<file path="config.mk">
export PLATFORM = asap7
export DESIGN_NAME = decode_ctrl_cmp
export DESIGN_NICKNAME = d
export VERILOG_FILES = /design/src/rtl/decode_ctrl_cmp_pkg.sv /design/src/rtl/decode_ctrl_cmp_cmp.sv /design/src/rtl/decode_ctrl_cmp.sv
export SDC_FILE = /design/constraint.sdc
export NUM_CORES = 1
export LEC_CHECK = 0
export ABC_AREA = 1
export BUFFER_PORTS_ARGS = -buffer_cell BUFx2_ASAP7_75t_R
export CELL_PAD_IN_SITES_DETAIL_PLACEMENT = 0
export CELL_PAD_IN_SITES_GLOBAL_PLACEMENT = 1
export CORE_AREA = 0.5 0.5 13.7 13.9
export CORNER = BC
export CTS_BUF_LIST = BUFx16f_ASAP7_75t_R
export CTS_CLUSTER_SIZE = 20
export DETAILED_ROUTE_END_ITERATION = 8
export DIE_AREA = 0 0 14.2 14.4
export PLACE_DENSITY_LB_ADDON = 0.1
export SYNTH_ARGS = -nofsm -noshare
export SYNTH_HDL_FRONTEND = slang
export SYNTH_HIERARCHICAL = 1
export SYNTH_MINIMUM_KEEP_SIZE = 0
export SYNTH_SLANG_ARGS = --single-unit
</file>
<file path="constraint.sdc">
# times in ps, capacitances in fF
create_clock -name clk -period 750 [get_ports clk]
set_input_delay 187.5 -clock clk [delete_from_list [all_inputs] [get_ports clk]]
set_output_delay 187.5 -clock clk [all_outputs]
set_load 5 [all_outputs]
</file>
<file path="src/rtl/decode_ctrl_cmp_pkg.sv">
// rtl/decode_ctrl_cmp_pkg.sv - shared field ranges, opcode/funct codes and instruction indices
// Class masks are spans over the index order below, so reorder with care.
package decode_ctrl_cmp_pkg;

   localparam int NUM_INSTR = 53;

   localparam int OP_HI = 31, OP_LO = 26;
   localparam int RS_HI = 25, RS_LO = 21;
   localparam int RT_HI = 20, RT_LO = 16;
   localparam int FN_HI = 5,  FN_LO = 0;

   localparam logic [5:0] OP_SPECIAL = 6'h00, OP_REGIMM = 6'h01, OP_J    = 6'h02, OP_JAL   = 6'h03;
   localparam logic [5:0] OP_BEQ     = 6'h04, OP_BNE    = 6'h05, OP_BLEZ = 6'h06, OP_BGTZ  = 6'h07;
   localparam logic [5:0] OP_ADDI    = 6'h08, OP_ADDIU  = 6'h09, OP_SLTI = 6'h0a, OP_SLTIU = 6'h0b;
   localparam logic [5:0] OP_ANDI    = 6'h0c, OP_ORI    = 6'h0d, OP_XORI = 6'h0e, OP_LUI   = 6'h0f;
   localparam logic [5:0] OP_COP0    = 6'h10;
   localparam logic [5:0] OP_LB = 6'h20, OP_LH = 6'h21, OP_LW = 6'h23, OP_LBU = 6'h24, OP_LHU = 6'h25;
   localparam logic [5:0] OP_SB = 6'h28, OP_SH = 6'h29, OP_SW = 6'h2b;

   localparam logic [5:0] F_SLL  = 6'h00, F_SRL  = 6'h02, F_SRA  = 6'h03, F_SLLV = 6'h04;
   localparam logic [5:0] F_SRLV = 6'h06, F_SRAV = 6'h07, F_JR   = 6'h08, F_JALR = 6'h09;
   localparam logic [5:0] F_MFHI = 6'h10, F_MTHI = 6'h11, F_MFLO = 6'h12, F_MTLO = 6'h13;
   localparam logic [5:0] F_MULT = 6'h18, F_MULTU = 6'h19, F_DIV = 6'h1a, F_DIVU = 6'h1b;
   localparam logic [5:0] F_ADD  = 6'h20, F_ADDU = 6'h21, F_SUB  = 6'h22, F_SUBU = 6'h23;
   localparam logic [5:0] F_AND  = 6'h24, F_OR   = 6'h25, F_XOR  = 6'h26, F_NOR  = 6'h27;
   localparam logic [5:0] F_SLT  = 6'h2a, F_SLTU = 6'h2b, F_ERET = 6'h18;

   localparam logic [4:0] RT_BLTZ = 5'h00, RT_BGEZ = 5'h01;
   localparam logic [4:0] RS_MFC0 = 5'h00, RS_MTC0 = 5'h04, RS_CO = 5'h10;

   typedef enum logic [1:0] {RD_NONE = 2'b00, RD_RT = 2'b01, RD_RD = 2'b10, RD_R31 = 2'b11} reg_dst_t;

   localparam int I_ADD = 0, I_ADDU = 1, I_SUB = 2, I_SUBU = 3, I_AND = 4, I_OR = 5, I_XOR = 6;
   localparam int I_NOR = 7, I_SLT = 8, I_SLTU = 9, I_SLL = 10, I_SRL = 11, I_SRA = 12;
   localparam int I_SLLV = 13, I_SRLV = 14, I_SRAV = 15, I_MFHI = 16, I_MFLO = 17, I_JALR = 18;
   localparam int I_MULT = 19, I_MULTU = 20, I_DIV = 21, I_DIVU = 22, I_MTHI = 23, I_MTLO = 24;
   localparam int I_JR = 25, I_ADDI = 26, I_ADDIU = 27, I_SLTI = 28, I_SLTIU = 29, I_ANDI = 30;
   localparam int I_ORI = 31, I_XORI = 32, I_LUI = 33, I_LB = 34, I_LBU = 35, I_LH = 36, I_LHU = 37;
   localparam int I_LW = 38, I_SB = 39, I_SH = 40, I_SW = 41, I_BEQ = 42, I_BNE = 43, I_BLEZ = 44;
   localparam int I_BGTZ = 45, I_BLTZ = 46, I_BGEZ = 47, I_J = 48, I_JAL = 49, I_MFC0 = 50;
   localparam int I_MTC0 = 51, I_ERET = 52;

   function automatic logic [NUM_INSTR-1:0] span(input int lo, input int hi);
      logic [NUM_INSTR-1:0] m;
      m = '0;
      for (int i = lo; i <= hi; i++) m[i] = 1'b1;
      return m;
   endfunction

   localparam logic [NUM_INSTR-1:0] M_RD_RD  = span(I_ADD, I_JALR);
   localparam logic [NUM_INSTR-1:0] M_RD_RT  = span(I_ADDI, I_LW) | span(I_MFC0, I_MFC0);
   localparam logic [NUM_INSTR-1:0] M_EXT    = span(I_ADDI, I_SLTIU) | span(I_LB, I_BGEZ);
   localparam logic [NUM_INSTR-1:0] M_BRANCH = span(I_BEQ, I_BGEZ);

endpackage

</file>
<file path="src/rtl/decode_ctrl_cmp_cmp.sv">
// rtl/decode_ctrl_cmp_cmp.sv - branch condition comparator (module branch_cmp)
module branch_cmp
   import decode_ctrl_cmp_pkg::*;
#(
   parameter int DW = 32
) (
   input  logic [NUM_INSTR-1:0] ibus,
   input  logic [DW-1:0]        a,
   input  logic [DW-1:0]        b,
   output logic                 cmp_true
);

   logic a_zero;
   logic a_neg;
   logic unused_ibus;

   assign a_zero      = (a == '0);
   assign a_neg       = a[DW-1];
   assign unused_ibus = ^ibus;

   always_comb begin
      cmp_true = (ibus[I_BEQ]  & (a == b))
               | (ibus[I_BNE]  & (a != b))
               | (ibus[I_BLEZ] & (a_neg | a_zero))
               | (ibus[I_BGTZ] & ~a_neg & ~a_zero)
               | (ibus[I_BLTZ] & a_neg)
               | (ibus[I_BGEZ] & ~a_neg);
   end

endmodule

</file>
<file path="src/rtl/decode_ctrl_cmp.sv">
// rtl/decode_ctrl_cmp.sv - D-stage decoder, branch compare and E-stage bubble register
// Define DECODE_CP0_EN to decode mfc0, mtc0 and eret.
module decode_ctrl_cmp
   import decode_ctrl_cmp_pkg::*;
#(
   parameter int DW = 32
) (
   input  logic                 clk,
   input  logic                 reset,
   input  logic [31:0]          instr,
   input  logic [DW-1:0]        a,
   input  logic [DW-1:0]        b,
   input  logic                 stall,
   input  logic                 flush,
   output logic [NUM_INSTR-1:0] ibus,
   output logic                 ext_op,
   output logic [1:0]           reg_dst,
   output logic                 is_branch,
   output logic                 imm_jump,
   output logic                 reg_jump,
   output logic                 e_jump,
   output logic                 ins_match,
   output logic                 cmp_true,
   output logic                 branch_taken,
   output logic [NUM_INSTR-1:0] e_ibus,
   output logic [1:0]           e_reg_dst,
   output logic                 e_ins_match
);

   localparam logic [NUM_INSTR-1:0] ONE = {{(NUM_INSTR-1){1'b0}}, 1'b1};

   logic [5:0] op, fn;
   logic [4:0] rt;
   logic       hit;
   int         idx;
   logic       unused_bits;

   assign op = instr[OP_HI:OP_LO];
   assign fn = instr[FN_HI:FN_LO];
   assign rt = instr[RT_HI:RT_LO];

   always_comb begin
      hit = 1'b1;
      idx = 0;
      case (op)
         OP_SPECIAL: case (fn)
            F_ADD:  idx = I_ADD;   F_ADDU:  idx = I_ADDU;  F_SUB:  idx = I_SUB;  F_SUBU: idx = I_SUBU;
            F_AND:  idx = I_AND;   F_OR:    idx = I_OR;    F_XOR:  idx = I_XOR;  F_NOR:  idx = I_NOR;
            F_SLT:  idx = I_SLT;   F_SLTU:  idx = I_SLTU;  F_SLL:  idx = I_SLL;  F_SRL:  idx = I_SRL;
            F_SRA:  idx = I_SRA;   F_SLLV:  idx = I_SLLV;  F_SRLV: idx = I_SRLV; F_SRAV: idx = I_SRAV;
            F_MFHI: idx = I_MFHI;  F_MFLO:  idx = I_MFLO;  F_JALR: idx = I_JALR; F_MULT: idx = I_MULT;
            F_MULTU: idx = I_MULTU; F_DIV:  idx = I_DIV;   F_DIVU: idx = I_DIVU; F_MTHI: idx = I_MTHI;
            F_MTLO: idx = I_MTLO;  F_JR:    idx = I_JR;
            default: hit = 1'b0;
         endcase
         OP_REGIMM: case (rt)
            RT_BLTZ: idx = I_BLTZ;
            RT_BGEZ: idx = I_BGEZ;
            default: hit = 1'b0;
         endcase
         OP_ADDI:  idx = I_ADDI;  OP_ADDIU: idx = I_ADDIU; OP_SLTI: idx = I_SLTI; OP_SLTIU: idx = I_SLTIU;
         OP_ANDI:  idx = I_ANDI;  OP_ORI:   idx = I_ORI;   OP_XORI: idx = I_XORI; OP_LUI:   idx = I_LUI;
         OP_LB:    idx = I_LB;    OP_LBU:   idx = I_LBU;   OP_LH:   idx = I_LH;   OP_LHU:   idx = I_LHU;
         OP_LW:    idx = I_LW;    OP_SB:    idx = I_SB;    OP_SH:   idx = I_SH;   OP_SW:    idx = I_SW;
         OP_BEQ:   idx = I_BEQ;   OP_BNE:   idx = I_BNE;   OP_BLEZ: idx = I_BLEZ; OP_BGTZ:  idx = I_BGTZ;
         OP_J:     idx = I_J;     OP_JAL:   idx = I_JAL;
`ifdef DECODE_CP0_EN
         OP_COP0: begin
            if (instr[RS_HI:RS_LO] == RS_MFC0)                     idx = I_MFC0;
            else if (instr[RS_HI:RS_LO] == RS_MTC0)                idx = I_MTC0;
            else if (instr[RS_HI:RS_LO] == RS_CO && fn == F_ERET)  idx = I_ERET;
            else                                                   hit = 1'b0;
         end
`endif
         default: hit = 1'b0;
      endcase
   end

`ifdef DECODE_CP0_EN
   assign unused_bits = ^instr[15:6];
   assign e_jump      = ibus[I_ERET];
`else
   assign unused_bits = ^{instr[RS_HI:RS_LO], instr[15:6]};
   assign e_jump      = 1'b0;
`endif

   assign ibus      = hit ? (ONE << idx) : '0;
   assign ins_match = |ibus;
   assign ext_op    = |(ibus & M_EXT);
   assign is_branch = |(ibus & M_BRANCH);
   assign imm_jump  = ibus[I_J] | ibus[I_JAL];
   assign reg_jump  = ibus[I_JR] | ibus[I_JALR];

   always_comb begin
      reg_dst = RD_NONE;
      if (|(ibus & M_RD_RD))      reg_dst = RD_RD;
      else if (|(ibus & M_RD_RT)) reg_dst = RD_RT;
      else if (ibus[I_JAL])       reg_dst = RD_R31;
   end

   branch_cmp #(.DW(DW)) u_cmp (
      .ibus     (ibus),
      .a        (a),
      .b        (b),
      .cmp_true (cmp_true)
   );

   assign branch_taken = cmp_true & is_branch;

   // stall and flush both insert a bubble into E
   always_ff @(posedge clk or negedge reset) begin
      if (!reset) begin
         e_ibus      <= '0;
         e_reg_dst   <= RD_NONE;
         e_ins_match <= 1'b0;
      end else if (flush || stall) begin
         e_ibus      <= '0;
         e_reg_dst   <= RD_NONE;
         e_ins_match <= 1'b0;
      end else begin
         e_ibus      <= ibus;
         e_reg_dst   <= reg_dst;
         e_ins_match <= ins_match;
      end
   end

endmodule

</file>
<file path="asap7_excerpts/config.mk">
# From asap7/config.mk (excerpt)
# A value set with ?= is a default, which the design's own settings replace.
export DONT_USE_CELLS          = *x1p*_ASAP7* *xp*_ASAP7*
export DONT_USE_CELLS          += SDF* ICG*
export PLACE_DENSITY ?= 0.60
export MIN_ROUTING_LAYER       ?= M2
export MIN_CLK_ROUTING_LAYER   ?= M4
export MAX_ROUTING_LAYER       ?= M7
</file>
<file path="asap7_excerpts/tech.lef">
# From asap7/lef/asap7_tech_1x_201209.lef (excerpt)
LAYER M1
  TYPE ROUTING ;
  DIRECTION VERTICAL ;
  PITCH 0.036 ;
  WIDTH 0.018 ;
END M1
LAYER M2
  TYPE ROUTING ;
  DIRECTION HORIZONTAL ;
  WIDTH 0.018 ;
  PITCH 0.045 0.036 ;
END M2
LAYER M3
  TYPE ROUTING ;
  DIRECTION VERTICAL ;
  PITCH 0.036 ;
  WIDTH 0.018 ;
END M3
LAYER M4
  TYPE ROUTING ;
  DIRECTION HORIZONTAL ;
  PITCH 0.048 ;
  WIDTH 0.024 ;
END M4
LAYER M5
  TYPE ROUTING ;
  DIRECTION VERTICAL ;
  PITCH 0.048 ;
  WIDTH 0.024 ;
END M5
LAYER M6
  TYPE ROUTING ;
  DIRECTION HORIZONTAL ;
  PITCH 0.064 ;
  WIDTH 0.032 ;
END M6
LAYER M7
  TYPE ROUTING ;
  DIRECTION VERTICAL ;
  PITCH 0.064 ;
  WIDTH 0.032 ;
  TYPE ROUTING ;
  DIRECTION VERTICAL ;
END M7
# From asap7/lef/asap7sc7p5t_28_R_1x_220121a.lef (excerpt)
SITE asap7sc7p5t
  CLASS CORE ;
  SIZE 0.054 BY 0.270 ;
END asap7sc7p5t
</file>
<file path="asap7_excerpts/setRC.tcl">
# From asap7/setRC.tcl (excerpt)
# kohm/um and fF/um, for estimates until the routed wires are extracted.
set_layer_rc -layer M2 -resistance 4.62311E-02 -capacitance 1.84542E-01
set_layer_rc -layer M3 -resistance 3.63251E-02 -capacitance 1.53955E-01
set_layer_rc -layer M4 -resistance 2.03083E-02 -capacitance 1.89434E-01
set_layer_rc -layer M5 -resistance 1.93005E-02 -capacitance 1.71593E-01
set_layer_rc -layer M6 -resistance 1.18619E-02 -capacitance 1.76146E-01
set_layer_rc -layer M7 -resistance 1.25311E-02 -capacitance 1.47030E-01
set_wire_rc -signal -resistance 3.23151E-02 -capacitance 1.73323E-01
set_wire_rc -clock -resistance 5.13971E-02 -capacitance 1.44549E-01
</file>
<file path="asap7_excerpts/cells.lib">
/* An excerpt, not the whole library; the values are those that the flow read. Cells: for some kinds
   of gate, the type with the most total area after synthesis (run 1). Some cells of the worst setup
   path after layout (run 1) are included. Delay tables are given for some arcs of that path, cut to
   the rows and columns near its slews and loads. Units and nominal conditions, the same in each
   file, are given once. Everything else is left out. */
/* asap7/lib/NLDM/asap7sc7p5t_AO_RVT_FF_nldm_211120.lib.gz */
library (asap7sc7p5t_AO_RVT_FF_nldm_211120) {
  delay_model : table_lookup;
  capacitive_load_unit (1,ff);
  leakage_power_unit : "1pW";
  time_unit : "1ps";
  voltage_unit : "1V";
  nom_temperature : 0;
  nom_voltage : 0.77;
  operating_conditions (PVT_0P77V_0C) {
    process : 1;
    temperature : 0;
    voltage : 0.77;
  }
  lu_table_template (delay_template_7x7_x1) {
    variable_1 : input_net_transition;
    variable_2 : total_output_net_capacitance;
  }
  cell (AOI21x1_ASAP7_75t_R) {
    area : 0.11664;
    pin (Y) {
      direction : output;
      function : "(!A1 * !B) + (!A2 * !B)";
      timing () {
        related_pin : "A1";
        timing_sense : negative_unate;
        timing_type : combinational;
        cell_fall (delay_template_7x7_x1) {
          index_1 ("10, 20, 40, 80");
          index_2 ("1.44, 2.88");
          values ( \
            "9.24866, 12.1756", \
            "11.6772, 15.1407", \
            "14.7353, 19.315", \
            "18.5546, 24.4104" \
          );
        }
      }
    }
    pin (A1) {
      direction : input;
      capacitance : 1.23979;
    }
    pin (A2) {
      direction : input;
      capacitance : 1.08977;
    }
    pin (B) {
      direction : input;
      capacitance : 1.24162;
    }
  }
}
/* asap7/lib/NLDM/asap7sc7p5t_INVBUF_RVT_FF_nldm_220122.lib.gz */
library (asap7sc7p5t_INVBUF_RVT_FF_nldm_211120) {
  lu_table_template (delay_template_7x7_x1) {
    variable_1 : input_net_transition;
    variable_2 : total_output_net_capacitance;
  }
  cell (BUFx2_ASAP7_75t_R) {
    area : 0.0729;
    pin (Y) {
      direction : output;
      function : "A";
      timing () {
        related_pin : "A";
        timing_sense : positive_unate;
        timing_type : combinational;
        cell_rise (delay_template_7x7_x1) {
          index_1 ("5, 10, 20");
          index_2 ("2.88, 5.76, 11.52");
          values ( \
            "15.1458, 19.2469, 27.0069", \
            "16.6819, 20.7855, 28.5441", \
            "19.4002, 23.4934, 31.2509" \
          );
        }
      }
    }
    pin (A) {
      direction : input;
      capacitance : 0.577042;
    }
  }
  cell (INVx1_ASAP7_75t_R) {
    area : 0.04374;
    pin (Y) {
      direction : output;
      function : "!A";
      timing () {
        related_pin : "A";
        timing_sense : negative_unate;
        timing_type : combinational;
        cell_fall (delay_template_7x7_x1) {
          index_1 ("20, 40, 80, 160");
          index_2 ("1.44, 2.88, 5.76");
          values ( \
            "10.1602, 14.3589, 21.2492", \
            "13.0167, 18.6943, 27.2499", \
            "16.525, 24.021, 35.6269", \
            "20.6049, 30.6629, 45.8437" \
          );
        }
      }
    }
    pin (A) {
      direction : input;
      capacitance : 0.683716;
    }
  }
}
/* asap7/lib/NLDM/asap7sc7p5t_SIMPLE_RVT_FF_nldm_211120.lib.gz */
library (asap7sc7p5t_SIMPLE_RVT_FF_nldm_250407) {
  lu_table_template (delay_template_7x7) {
    variable_1 : input_net_transition;
    variable_2 : total_output_net_capacitance;
  }
  cell (AND2x2_ASAP7_75t_R) {
    area : 0.08748;
    cell_leakage_power : 91.3895;
    leakage_power () {
      value : 91.3895;
    }
    pin (Y) {
      direction : output;
      function : "(A * B)";
      timing () {
        related_pin : "A";
        timing_sense : positive_unate;
        timing_type : combinational;
        cell_rise (delay_template_7x7) {
          index_1 ("10, 20, 40");
          index_2 ("1.44, 2.88");
          values ( \
            "15.6383, 18.1461", \
            "17.3846, 19.9057", \
            "19.8962, 22.4671" \
          );
        }
      }
    }
    pin (A) {
      direction : input;
      capacitance : 0.565527;
    }
    pin (B) {
      direction : input;
      capacitance : 0.577011;
    }
  }
  cell (NAND2x1_ASAP7_75t_R) {
    area : 0.08748;
    cell_leakage_power : 73.0228;
    leakage_power () {
      value : 73.0228;
    }
    pin (Y) {
      direction : output;
      function : "(!A) + (!B)";
    }
    pin (A) {
      direction : input;
      capacitance : 1.07898;
    }
    pin (B) {
      direction : input;
      capacitance : 1.08055;
    }
  }
  cell (NAND2x2_ASAP7_75t_R) {
    area : 0.1458;
    pin (Y) {
      direction : output;
      function : "(!A) + (!B)";
      timing () {
        related_pin : "A";
        timing_sense : negative_unate;
        timing_type : combinational;
        cell_rise (delay_template_7x7) {
          index_1 ("5, 10, 20, 40");
          index_2 ("5.76, 11.52");
          values ( \
            "13.6363, 21.3366", \
            "15.3199, 23.0438", \
            "18.7669, 26.515", \
            "24.8643, 33.517" \
          );
        }
      }
    }
    pin (A) {
      direction : input;
      capacitance : 2.09909;
    }
    pin (B) {
      direction : input;
      capacitance : 2.22176;
    }
  }
  cell (NOR2x1_ASAP7_75t_R) {
    area : 0.08748;
    cell_leakage_power : 45.8729;
    leakage_power () {
      value : 45.8729;
    }
    pin (Y) {
      direction : output;
      function : "(!A * !B)";
      timing () {
        related_pin : "B";
        timing_sense : negative_unate;
        timing_type : combinational;
        cell_rise (delay_template_7x7) {
          index_1 ("10, 20, 40");
          index_2 ("2.88, 5.76, 11.52");
          values ( \
            "13.2457, 20.7021, 35.4657", \
            "16.3684, 23.8618, 38.6546", \
            "20.9371, 30.0901, 45.1159" \
          );
        }
      }
    }
    pin (A) {
      direction : input;
      capacitance : 1.08944;
    }
    pin (B) {
      direction : input;
      capacitance : 1.10419;
    }
  }
  cell (XNOR2x1_ASAP7_75t_R) {
    area : 0.17496;
    cell_leakage_power : 147.466;
    leakage_power () {
      value : 147.466;
    }
    pin (Y) {
      direction : output;
      function : "(A * B) + (!A * !B)";
    }
    pin (A) {
      direction : input;
      capacitance : 1.68122;
    }
    pin (B) {
      direction : input;
      capacitance : 1.69924;
    }
  }
}
/* asap7/lib/NLDM/asap7sc7p5t_SEQ_RVT_FF_nldm_220123.lib */
library (asap7sc7p5t_SEQ_RVT_FF_nldm_220123) {
  cell (DFFASRHQNx1_ASAP7_75t_R) {
    area : 0.37908;
    leakage_power () {
      value : 190.671;
    }
    pin (QN) {
      direction : output;
      function : "IQN";
    }
    pin (CLK) {
      direction : input;
      capacitance : 0.503152;
    }
    pin (D) {
      direction : input;
      capacitance : 0.623429;
    }
    pin (RESETN) {
      direction : input;
      capacitance : 0.802909;
    }
    pin (SETN) {
      direction : input;
      capacitance : 1.16446;
    }
    ff (IQN,IQNN) {
      clear : "!SETN";
      clocked_on : "CLK";
      next_state : "!D";
      preset : "!RESETN";
    }
  }
}
</file>
# == Word-level counts from Yosys, hierarchy flattened ==
# Index checks and enable logic that the tools add are counted.
# classes
muxes,13
bitwise_logic,18
n_shift,1
reduce_logical,13
n_eq_ne,51
# op_table
operator,n
case mux 6 bit (24 select lines),1
case mux 5 bit (25 select lines),1
equality test 6 bit (second input constant),18
2-to-1 mux 53 bit,2
equality test 6 x 4 -> 1 bit (second input constant),10
OR reduction 53 bit,1
<< shifter 1 x 32 -> 53 bit (first input constant),1
equality test 6 x 5 -> 1 bit (second input constant),8
equality test 6 x 3 -> 1 bit (second input constant),7
equality test 32 bit,1
zero test 32 bit,1
inequality test 32 bit,1
OR reduction 26 bit,1
equality test 6 x 2 -> 1 bit (second input constant),4
OR reduction 22 bit,1
OR reduction 19 bit,1
OR reduction 18 bit,1
OR reduction 14 bit,1
zero test 6 bit,2
case mux 6 bit (2 select lines),1
bitwise AND 1 bit,8
2-to-1 mux 2 bit,4
bitwise OR 1 bit,8
equality test 6 x 1 -> 1 bit (second input constant),1
8 further kinds,11
# word_totals
ff_bits,56
elab_cells,99
out_inout_bits,119

# == Logic depth before layout (Yosys ltp) ==
# Gate-level depths: netlist (run 1).
# depth
word_depth,12
ltp_mapped,18
mapped_depth_nobuf,18

# == Hierarchy ==
# Netlist (run 1), hierarchy kept.
# modules_own_cells
module,instances,area_per_inst_um2,cells_per_inst
decode_ctrl_cmp,1,53.684,440
branch_cmp,1,13.953,121

# == Least setup slack after synthesis (run 1) ==
# No wires, ideal clock.
# synth_timing
kind,input to output
startpoint,in instr[31]
endpoint,out branch_taken
t_required_ps,562.5
arrival_ps,487.6
path_stages,18
setup_slack_ps,74.9
path_cell_list,INVx2 NOR2x2 INVx1 NOR3x2 NOR2x2 NAND2x1 NOR2x1 NAND2x2 INVx1 OR3x1 NOR2x1 AND2x2 AND2x2 AOI21x1 NAND2x1 NOR2x1 NAND3x1 AND2x2
# synth_via
elab_cells_between_ends,43
# synth_lines
element,line,rtl
from (decl),decode_ctrl_cmp.sv:10,"input logic [31:0] instr,"
equality test 6 x 2 -> 1 bit (tied with other cells),decode_ctrl_cmp.sv:45,case (op)
OR reduction 22 bit (no source line) or case mux 6 bit (24 select lines) (tied branches),n/a,
case mux 1 bit (3 select lines) or << shifter 1 x 32 -> 53 bit (tied branches),"decode_ctrl_cmp.sv:45, decode_ctrl_cmp.sv:87",
2-to-1 mux 53 bit *,decode_ctrl_cmp.sv:87,assign ibus = hit ? (ONE << idx) : '0;
named net ibus[46],decode_ctrl_cmp.sv:15,"output logic [NUM_INSTR-1:0] ibus,"
bitwise AND 1 bit *,decode_ctrl_cmp_cmp.sv:26,| (ibus[I_BLTZ] & a_neg)
bitwise OR 1 bit *,decode_ctrl_cmp_cmp.sv:26,
bitwise OR 1 bit *,decode_ctrl_cmp_cmp.sv:27,| (ibus[I_BGEZ] & ~a_neg);
named net cmp_true,decode_ctrl_cmp.sv:23,"output logic cmp_true,"
bitwise AND 1 bit *,decode_ctrl_cmp.sv:108,assign branch_taken = cmp_true & is_branch;
to (decl),decode_ctrl_cmp.sv:24,"output logic branch_taken,"
# The timed path passes the listed nets; every way through them passes the cells marked *.

# == Worst setup path after layout (run 1) ==
# layout_timing
startpoint,in instr[30]
endpoint,out branch_taken
# layout_via
elab_chain_cells,11
elab_cells_between_ends,43
# layout_rtl
element,line,rtl
equality test 6 x 2 -> 1 bit (tied with other cells),decode_ctrl_cmp.sv:45,
OR reduction 22 bit (no source line) or case mux 6 bit (24 select lines) (tied branches),n/a,
case mux 1 bit (3 select lines) or << shifter 1 x 32 -> 53 bit (tied branches),"decode_ctrl_cmp.sv:45, decode_ctrl_cmp.sv:87",
2-to-1 mux 53 bit *,decode_ctrl_cmp.sv:87,
bitwise AND 1 bit (on tied branches),"decode_ctrl_cmp_cmp.sv:22, decode_ctrl_cmp_cmp.sv:23",
bitwise OR 1 bit,decode_ctrl_cmp_cmp.sv:23,| (ibus[I_BNE] & (a != b))
bitwise OR 1 bit,decode_ctrl_cmp_cmp.sv:24,| (ibus[I_BLEZ] & (a_neg | a_zero))
bitwise OR 1 bit,decode_ctrl_cmp_cmp.sv:25,| (ibus[I_BGTZ] & ~a_neg & ~a_zero)
bitwise OR 1 bit,decode_ctrl_cmp_cmp.sv:26,
bitwise OR 1 bit,decode_ctrl_cmp_cmp.sv:27,
bitwise AND 1 bit *,decode_ctrl_cmp.sv:108,
# Mark *: on every way between the ends. The rest lies on a longest branch, timed or not.

# == Cells and area after synthesis (run 1), for the excerpt's cell types ==
# synth_cells_by_type
cell,n,area_um2
DFFASRHQNx1,53,20.091
NOR2x1,86,7.523
NAND2x1,69,6.036
XNOR2x1,32,5.599
AND2x2,61,5.336
INVx1,88,3.849
NAND2x2,11,1.604
AOI21x1,13,1.516
BUFx2,12,0.875
other types (25),136,15.207
all cells,561,67.637

# == Slew, load and delay along the final worst setup path (run 1) ==
# Loads are pin plus wire capacitance. Wire resistance can move a delay away from a plain table lookup.
# layout_path_start
kind,input to output
port_arrival_ps,187.5
# layout_arcs
cell,pins,edge_in_out,wire_delay_in_ps,input_transition_ps,load_fF,arc_delay_ps,t_out_ps
BUFx2,A -> Y,fall -> fall,0.0,0.2,3.30,14.5,202.0
NOR2x1,A -> Y,fall -> rise,0.2,11.7,6.82,23.9,226.1
INVx1,A -> Y,rise -> fall,0.9,44.2,3.45,20.9,247.9
NOR2x2,B -> Y,fall -> rise,0.2,27.3,8.09,21.3,269.4
AOI21x1,A1 -> Y,rise -> fall,0.5,31.5,1.49,13.5,283.4
NAND2x1,B -> Y,fall -> rise,0.2,16.3,1.30,11.2,294.8
NOR2x1,B -> Y,rise -> fall,0.1,15.9,2.51,13.1,308.1
NAND2x2,A -> Y,fall -> rise,0.4,18.4,7.70,20.5,329.0
INVx1,A -> Y,rise -> fall,0.5,30.0,2.52,15.2,344.8
OR3x1,B -> Y,fall -> fall,0.1,19.5,4.95,34.1,379.0
NOR2x1,B -> Y,fall -> rise,0.5,30.8,3.01,19.1,398.5
AND2x2,A -> Y,rise -> rise,0.3,25.9,2.01,19.0,417.8
AND2x2,B -> Y,rise -> rise,0.5,11.1,1.32,16.1,434.3
AOI21x1,B -> Y,rise -> fall,0.1,8.1,1.28,7.2,441.6
NAND2x1,A -> Y,fall -> rise,0.1,13.9,1.07,11.6,453.3
NOR2x1,A -> Y,rise -> fall,0.0,12.8,1.46,11.1,464.4
NAND3x1,A -> Y,fall -> rise,0.1,12.6,1.59,12.0,476.4
AND2x2,B -> Y,rise -> rise,0.3,19.6,0.62,17.1,493.8
BUFx2,A -> Y,rise -> rise,0.0,6.2,5.20,18.5,512.4
# layout_capture
arrival_ps,513.0
t_required_ps,562.5
setup_slack_ps,49.5

==> impl_metrics.csv, run 1 <==
group,metric,value,unit
worst_setup_path,slowest_stage,"OR3x1",
sta,period_minus_slack,700.5,ps
routing,avgViaCountPerCell,5.603,
die,placementRows,49,
sta,setup_viol,0,
placement,io_buffers,196,
logic_synthesis,ys_ff_latch,53,
die,die-height,14.40,µm
routing,drc,0,
routing,vias,5082,
cells_and_area,drive_gt1_share,40.30,%
logic_synthesis,seq_area_frac_synth,29.70,%
sta,hold_viol,0,
logic_synthesis,synth_most_common_cell,"INVx1",
clock_network,cts_htree_levels,2,
cells_and_area,synthToLayoutAreaGrowth,30.63,%
worst_setup_path,crit_type,"primary input to output port",
placement,dp_hpwl,1262,µm
pwr,p_per_area,2883,mW/mm²
global_routing,grt_start_max_net_pins,54,
logic_synthesis,synth_simple_gate_area_share,45.94,%
routing,drtIter0Drc,74,
die,die_w,14.20,µm
worst_setup_path,cp_data_required_time,563,ps
global_routing,overflow,0,
sta,holdWs,183.0,ps
die,core_area,173.6,µm²
global_routing,grt_pass1_vias,5167,
worst_setup_path,cp-end-kind,"output port",
routing,drt-total-wl,1470,µm
sta,rsz0062_at_grt,"no",
worst_setup_path,critPathMaxStageDelay,34,ps
worst_setup_path,setup.worst_path.start_class,"primary input",
clock_network,ctsResizeCount,0,
placement,gp_congestion,0.5534,
cells_and_area,fin_area,88.35,µm²
sta,fin_setup_tns,0,ps
pwr,vdd_ir_drop_max,1427,µV
run_status,outcome,"finished, final reports clean",
worst_setup_path,cp_cell_sequence,"BUFx2 -> NOR2x1 -> INVx1 -> NOR2x2 -> AOI21x1 -> NAND2x1 -> NOR2x1 -> NAND2x2 -> INVx1 -> OR3x1 -> NOR2x1 -> AND2x2 -> AND2x2 -> AOI21x1 -> NAND2x1 -> NOR2x1 -> NAND3x1 -> AND2x2 -> BUFx2",
logic_synthesis,yosys.area_share.adder,0,%
clock_network,cts_hold_buf,0,
cells_and_area,n_fill_cell,996,
logic_synthesis,synthFlopType,"DFFASRHQNx1",
logic_synthesis,synthTopCellsByCount,"INVx1 (88), NOR2x1 (86), NAND2x1 (69)",
clock_network,path_clk_slew,10,ps
clock_network,root_buffer,"BUFx16f",
sta,worst_pin_slew,181.1,ps
global_routing,grt_usage,8.947,%
job,max_cap_viol_count,0,
logic_synthesis,ys_types,34,
sta,max_freq,1.428,GHz
worst_setup_path,cp.arrival,513,ps
die,dieArea,204.5,µm²
cells_and_area,diodes,0,
sta,drv_slew,0,
global_routing,grt_pass1_wl,2382,µm
logic_synthesis,syn_area,67.64,µm²
clock_network,clockBufferDepth,2,
routing,wl_per_cell,1.621,µm
clock_network,cts_setup_buffers,0,
logic_synthesis,ys_async_sr_fraction,100.0,%
die,initial_core_util,38.96,%
routing,postRouteAntennaNets,0,
pwr,power_leakage,50.79,nW
logic_synthesis,ys_warn_count,33,
clock_network,cts_buffers,5,
placement,placed_cell_area,86.24,µm²
logic_synthesis,synth_comb_area_leader,"simple AND/OR/NAND/NOR gates",
clock_network,cts.sinks,53,
worst_setup_path,crit_fanout,8,
routing,dr.pass1.iters,3,
logic_synthesis,synth-xor-area-share,8.795,%
logic_synthesis,yosys-top-cells-area,"DFFASRHQNx1 (30%), NOR2x1 (11%), NAND2x1 (8.9%), XNOR2x1 (8.3%), AND2x2 (7.9%)",
logic_synthesis,yosys.area.top_type,"DFFASRHQNx1",
sta,slew_headroom,43.39,%
cells_and_area,nets,908,
die,num_io_pins,219,
logic_synthesis,synth_area_per_cell,0.1206,µm²
logic_synthesis,synth-compound-area-share,6.338,%
logic_synthesis,synth_top_area_share,29.70,%
hold_path,hold_path.class,"primary input to register",
clock_network,cts_tree,"built",
sta,final.period_utilization,93.40,%
logic_synthesis,netlist_instances,561,
worst_setup_path,crit_top_cell,"NOR2x1",
==> flip-flops by register name, indices dropped and copies added (netlist names) <==
name         cells
e_ibus          50
e_reg_dst        2
e_ins_match      1
==> critical path, delay by kind of cell <==
family / cells / cell delay (ps)
AOI/OAI and AO/OA: 2 / 21
buffers and inverters: 4 / 69
and+or+nand+nor: 13 / 230
==> kinds of logic after synthesis <==
family | after synthesis
XOR/XNOR | 34
AND/OR/NAND/NOR | 316
flip-flops | 53
other | 2
AO/OA/AOI/OAI | 37
buffers and inverters | 119
==> cell type report <==
cell class	instances	area (µm²)	area share, %
tie cells	60	2.624	2.970
well taps	98	2.858	3.234
clock buffers	5	1.604	1.815
flip-flops and latches	53	20.09	22.74
multi-input cells	387	41.31	46.75
inverters	100	4.636	5.248
repair buffers	201	14.73	16.67
clock inverters	3	0.5103	0.5776
==> routing by layer <==
layer	vias to the layer above	GRT usage (%)	wire length [µm]
M1	2062	-	-
M5	0	3.303	83
M6	0	0	0
M7	-	0	0
M4	109	2.358	143
M3	307	17.63	681
M2	2604	20.54	561
==> path summary, 6_finish.rpt <==
| kind | startpoint | end | cells after the start | slack (ps) |
|---|---|---|---|---|
| setup / recovery | instr[30] | branch_taken | 19 | 50 |
| hold / removal | instr[27] | e_ibus[40] | 3 | 183 |
| max in group asynchronous | reset | e_ibus[37] | 1 | 525 |
| min in group asynchronous | reset | e_ibus[9] | 1 | 187 |
==> report_power, final <==
group / internal (mW) / switching (mW) / leakage, nW
clock network: 0.0640 / 0.0454 / 1.87
logic: 0.0311 / 0.0551 / 43.7
registers: 0.0589 / 0.000181 / 5.27
==> metrics by stage <==
stage	total power [mW]	util, %	setup WS (ps)	instances
final	0.2547	50.89	49.53	907
after global placement	0.1466	49.68	52.65	899
after floorplan	0.1222	-	74.92	619
after CTS	0.2566	50.89	49.63	907
after detailed placement	0.1470	49.68	49.88	899
after global routing	0.2629	50.89	38.16	907
==> cell usage in the layout (no fill, tap or decap), types with 6 or more instances in the layout <==
cell type    Yosys  layout
TIELOx1          1       7
DFFASRHQNx1     53      53
AOI21x1         13      13
OAI21x1         14      14
NAND2x2         11      11
INVx1           88      88
NOR2x2          14      14
BUFx2           12     196
AND3x2           6       6
XNOR2x1         32      32
AND2x2          61      61
NAND2x1         69      69
AND3x1          39      39
NOR2x1          86      86
INVx2            8       8
TIEHIx1          1      53
NAND3x1         10      10
Power figures use the tool's default switching activity.
==> inputs of run 2 (changes only) <==
Settings changed: CORE_AREA 0.5 0.5 13.7 13.9 to 0.5 0.5 13.5 13.7, DIE_AREA 0 0 14.2 14.4 to 0 0 14 14.2, GPL_ROUTABILITY_DRIVEN from default to 1, SYNTH_HIERARCHICAL 1 to default, SYNTH_MINIMUM_KEEP_SIZE 0 to default.
==> run 2 against run 1 <==
  * Design area is 0.97% lower
  * First-iteration DRC count down 34%
  * Maximum frequency increased by 7.5%
  * Via count up 1.6%
  * Synthesized cell count decreased by 1.1%
  * Die area fell by 2.8%
  * Core utilization rose by 1.2 points
  * Largest cell class unchanged
==> impl_metrics.csv, run 2 <==
group,metric,value,unit
die,die-height,14.20,µm
job,max_cap_viol_count,0,
clock_network,cts_setup_buffers,0,
worst_setup_path,cp-end-kind,"output port",
pwr,p_per_area,2884,mW/mm²
global_routing,grt_usage,9.473,%
sta,rsz0062_at_grt,"no",
routing,drt-total-wl,1500,µm
cells_and_area,top_regs,"e_ibus: 50 flops, e_reg_dst: 2 flops, e_ins_match: 1 flops",
logic_synthesis,syn_area,68.18,µm²
worst_setup_path,crit_start,"instr[29]",
pwr,vdd_ir_drop_max,1404,µV
routing,postRouteAntennaNets,0,
placement,io_buffers,196,
sta,worst_pin_slew,248.3,ps
routing,drtIter0Drc,49,
worst_setup_path,crit_fanout,6,
die,dieArea,198.8,µm²
global_routing,grt_pass1_wl,2418,µm
logic_synthesis,synth_top_area_share,29.47,%
worst_setup_path,crit_type,"primary input to output port",
clock_network,cts_buffers,5,
logic_synthesis,ys_warn_count,1,
clock_network,root_buffer,"BUFx16f",
global_routing,grt_pass1_vias,5281,
sta,drv_slew,0,
logic_synthesis,synthFlopType,"DFFASRHQNx1",
global_routing,overflow,0,
cells_and_area,synthToLayoutAreaGrowth,28.34,%
cells_and_area,diodes,0,
routing,dr.pass1.iters,4,
run_status,outcome,"finished, final reports clean",
routing,wl_per_cell,1.685,µm
sta,slew_headroom,22.40,%
logic_synthesis,yosys-top-cells-area,"DFFASRHQNx1 (29%), NOR2x1 (8.1%), AND3x1 (7.4%), INVx1 (6.1%), NAND2x1 (5.9%)",
routing,vias,5164,
logic_synthesis,synthTopCellsByCount,"INVx1 (95), NOR2x1 (63), AND3x1 (58)",
pwr,power_leakage,49.99,nW
clock_network,clockBufferDepth,2,
cells_and_area,nets,893,
sta,max_freq,1.535,GHz
die,die_w,14,µm
sta,final.period_utilization,86.89,%
sta,period_minus_slack,651.6,ps
die,initial_core_util,40.59,%
logic_synthesis,ys_types,35,
routing,avgViaCountPerCell,5.802,
clock_network,cts_hold_buf,0,
pwr,p_total,0.2524,mW
cells_and_area,multi_input_area,40.59,µm²
worst_setup_path,cp_data_required_time,563,ps
logic_synthesis,ys_ff_latch,53,
cells_and_area,top_register,"e_ibus",
logic_synthesis,ys_async_sr_fraction,100.0,%
clock_network,ctsResizeCount,0,
cells_and_area,fin_util,52.09,%
clock_network,cts_htree_levels,2,
worst_setup_path,setup.worst_path.start_class,"primary input",
cells_and_area,layout.cells.most_common,"BUFx2",
clock_network,path_clk_slew,10,ps
routing,drc,0,
global_routing,grt_start_max_net_pins,54,
sta,hold_viol,0,
cells_and_area,register_area,20.09,µm²
cells_and_area,largest_register_ffs,50,
die,placementRows,48,
worst_setup_path,cp.arrival,464,ps
sta,fin_setup_tns,0,ps
logic_synthesis,synth_area_per_cell,0.1228,µm²
logic_synthesis,seq_area_frac_synth,29.47,%
cells_and_area,n_fill_cell,966,
logic_synthesis,yosys.area.top_type,"DFFASRHQNx1",
hold_path,hold_path.class,"primary input to asynchronous set/reset pin",
placement,dp_hpwl,1286,µm
clock_network,cts_tree,"built",
placement,gp_congestion,0.5680,
sta,setup_viol,0,
cells_and_area,drive_gt1_share,43.32,%
logic_synthesis,netlist_instances,555,
die,core_area,168.0,µm²
die,num_io_pins,219,
clock_network,cts.sinks,53,
cells_and_area,final_cell_mix,"BUFx2 (196), INVx1 (96), NOR2x1 (63)",
sta,holdWs,173.0,ps
logic_synthesis,synth_most_common_cell,"INVx1",
run 2: cell types whose count changed after synthesis, moves of 7 or more:
| cell | previous run | this run |
|---|---|---|
| AND3x1 | 39 | 58 |
| NAND2x1 | 69 | 46 |
| OR4x1 | 0 | 10 |
| NOR2x1 | 86 | 63 |
| NOR2x2 | 14 | 26 |
| INVx3 | 2 | 9 |
| XNOR2x2 | 0 | 17 |
| INVx1 | 88 | 95 |
| XNOR2x1 | 32 | 0 |
| AND2x2 | 61 | 44 |
| XOR2x2 | 0 | 13 |
run 2: area by class of cell:
class	count	area share, %
Clock buffer	5	1.833
Clock inverter	3	0.2500
Inverter	112	6.032
Multi-Input combinational cell	365	46.39
Sequential cell	53	22.96
Tap cell	96	3.199
Tie cell	60	2.999
Timing Repair Buffer	196	16.33
run 2: cell families after synthesis:
logic type / share of synthesized area [%]
simple gates: 46.43
buf+inv: 10.86
flops: 29.47
compound gates: 6.052
xor+xnor: 7.057
other cells: 0.1283
run 2: per-stage QoR:
stage          cell area, µm²  setup WS (ps)  std cells
3_3_place_gp            85.67          101.4        882
5_1_grt                 87.49          86.64        890
2_1_floorplan           70.71          120.8        613
6_report                87.49          98.36        890
4_1_cts                 87.49          99.63        890
3_5_place_dp            85.67          100.1        882
run 2: where the power goes:
group	internal (mW)	switching (mW)	leakage, nW	total [mW]
clock network	0.0627	0.0422	1.78	0.105
logic	0.0323	0.0557	42.9	0.0881
registers	0.0591	0.000216	5.27	0.0594
run 2: path summary, 6_finish.rpt:
check                        endpoint  slack [ps]  cells after the start
setup / recovery           reg_dst[1]          98                     16
hold / removal             e_ibus[44]         173                      1
max in group asynchronous  e_ibus[17]         513                      1
min in group clk           e_ibus[44]         184                      3
run 2: worst max-delay path, stage by stage:
cell and delay (ps):
BUFx2 20, INVx3 14, NAND2x2 16, NOR2x1 21, NAND2x2 17, OAI21x1 12, NOR2x1 10, NAND2x1 15
AOI21x1 27, NAND3x1 25, NOR2x1 26, OAI21x1 11, NAND2x1 12, NOR2x1 13, NAND2x1 10, BUFx2 20
run 2: per-layer routing:
metal	up-vias	track usage (%)	share of wire (%)	routed length, µm
M7	-	0	0	0
M6	0	0	0	0
M5	0	3.179	5.3	79
M4	102	2.932	9.2	138
M3	302	19.18	48	719
M2	2657	20.94	37	562
M1	2103	-	-	-
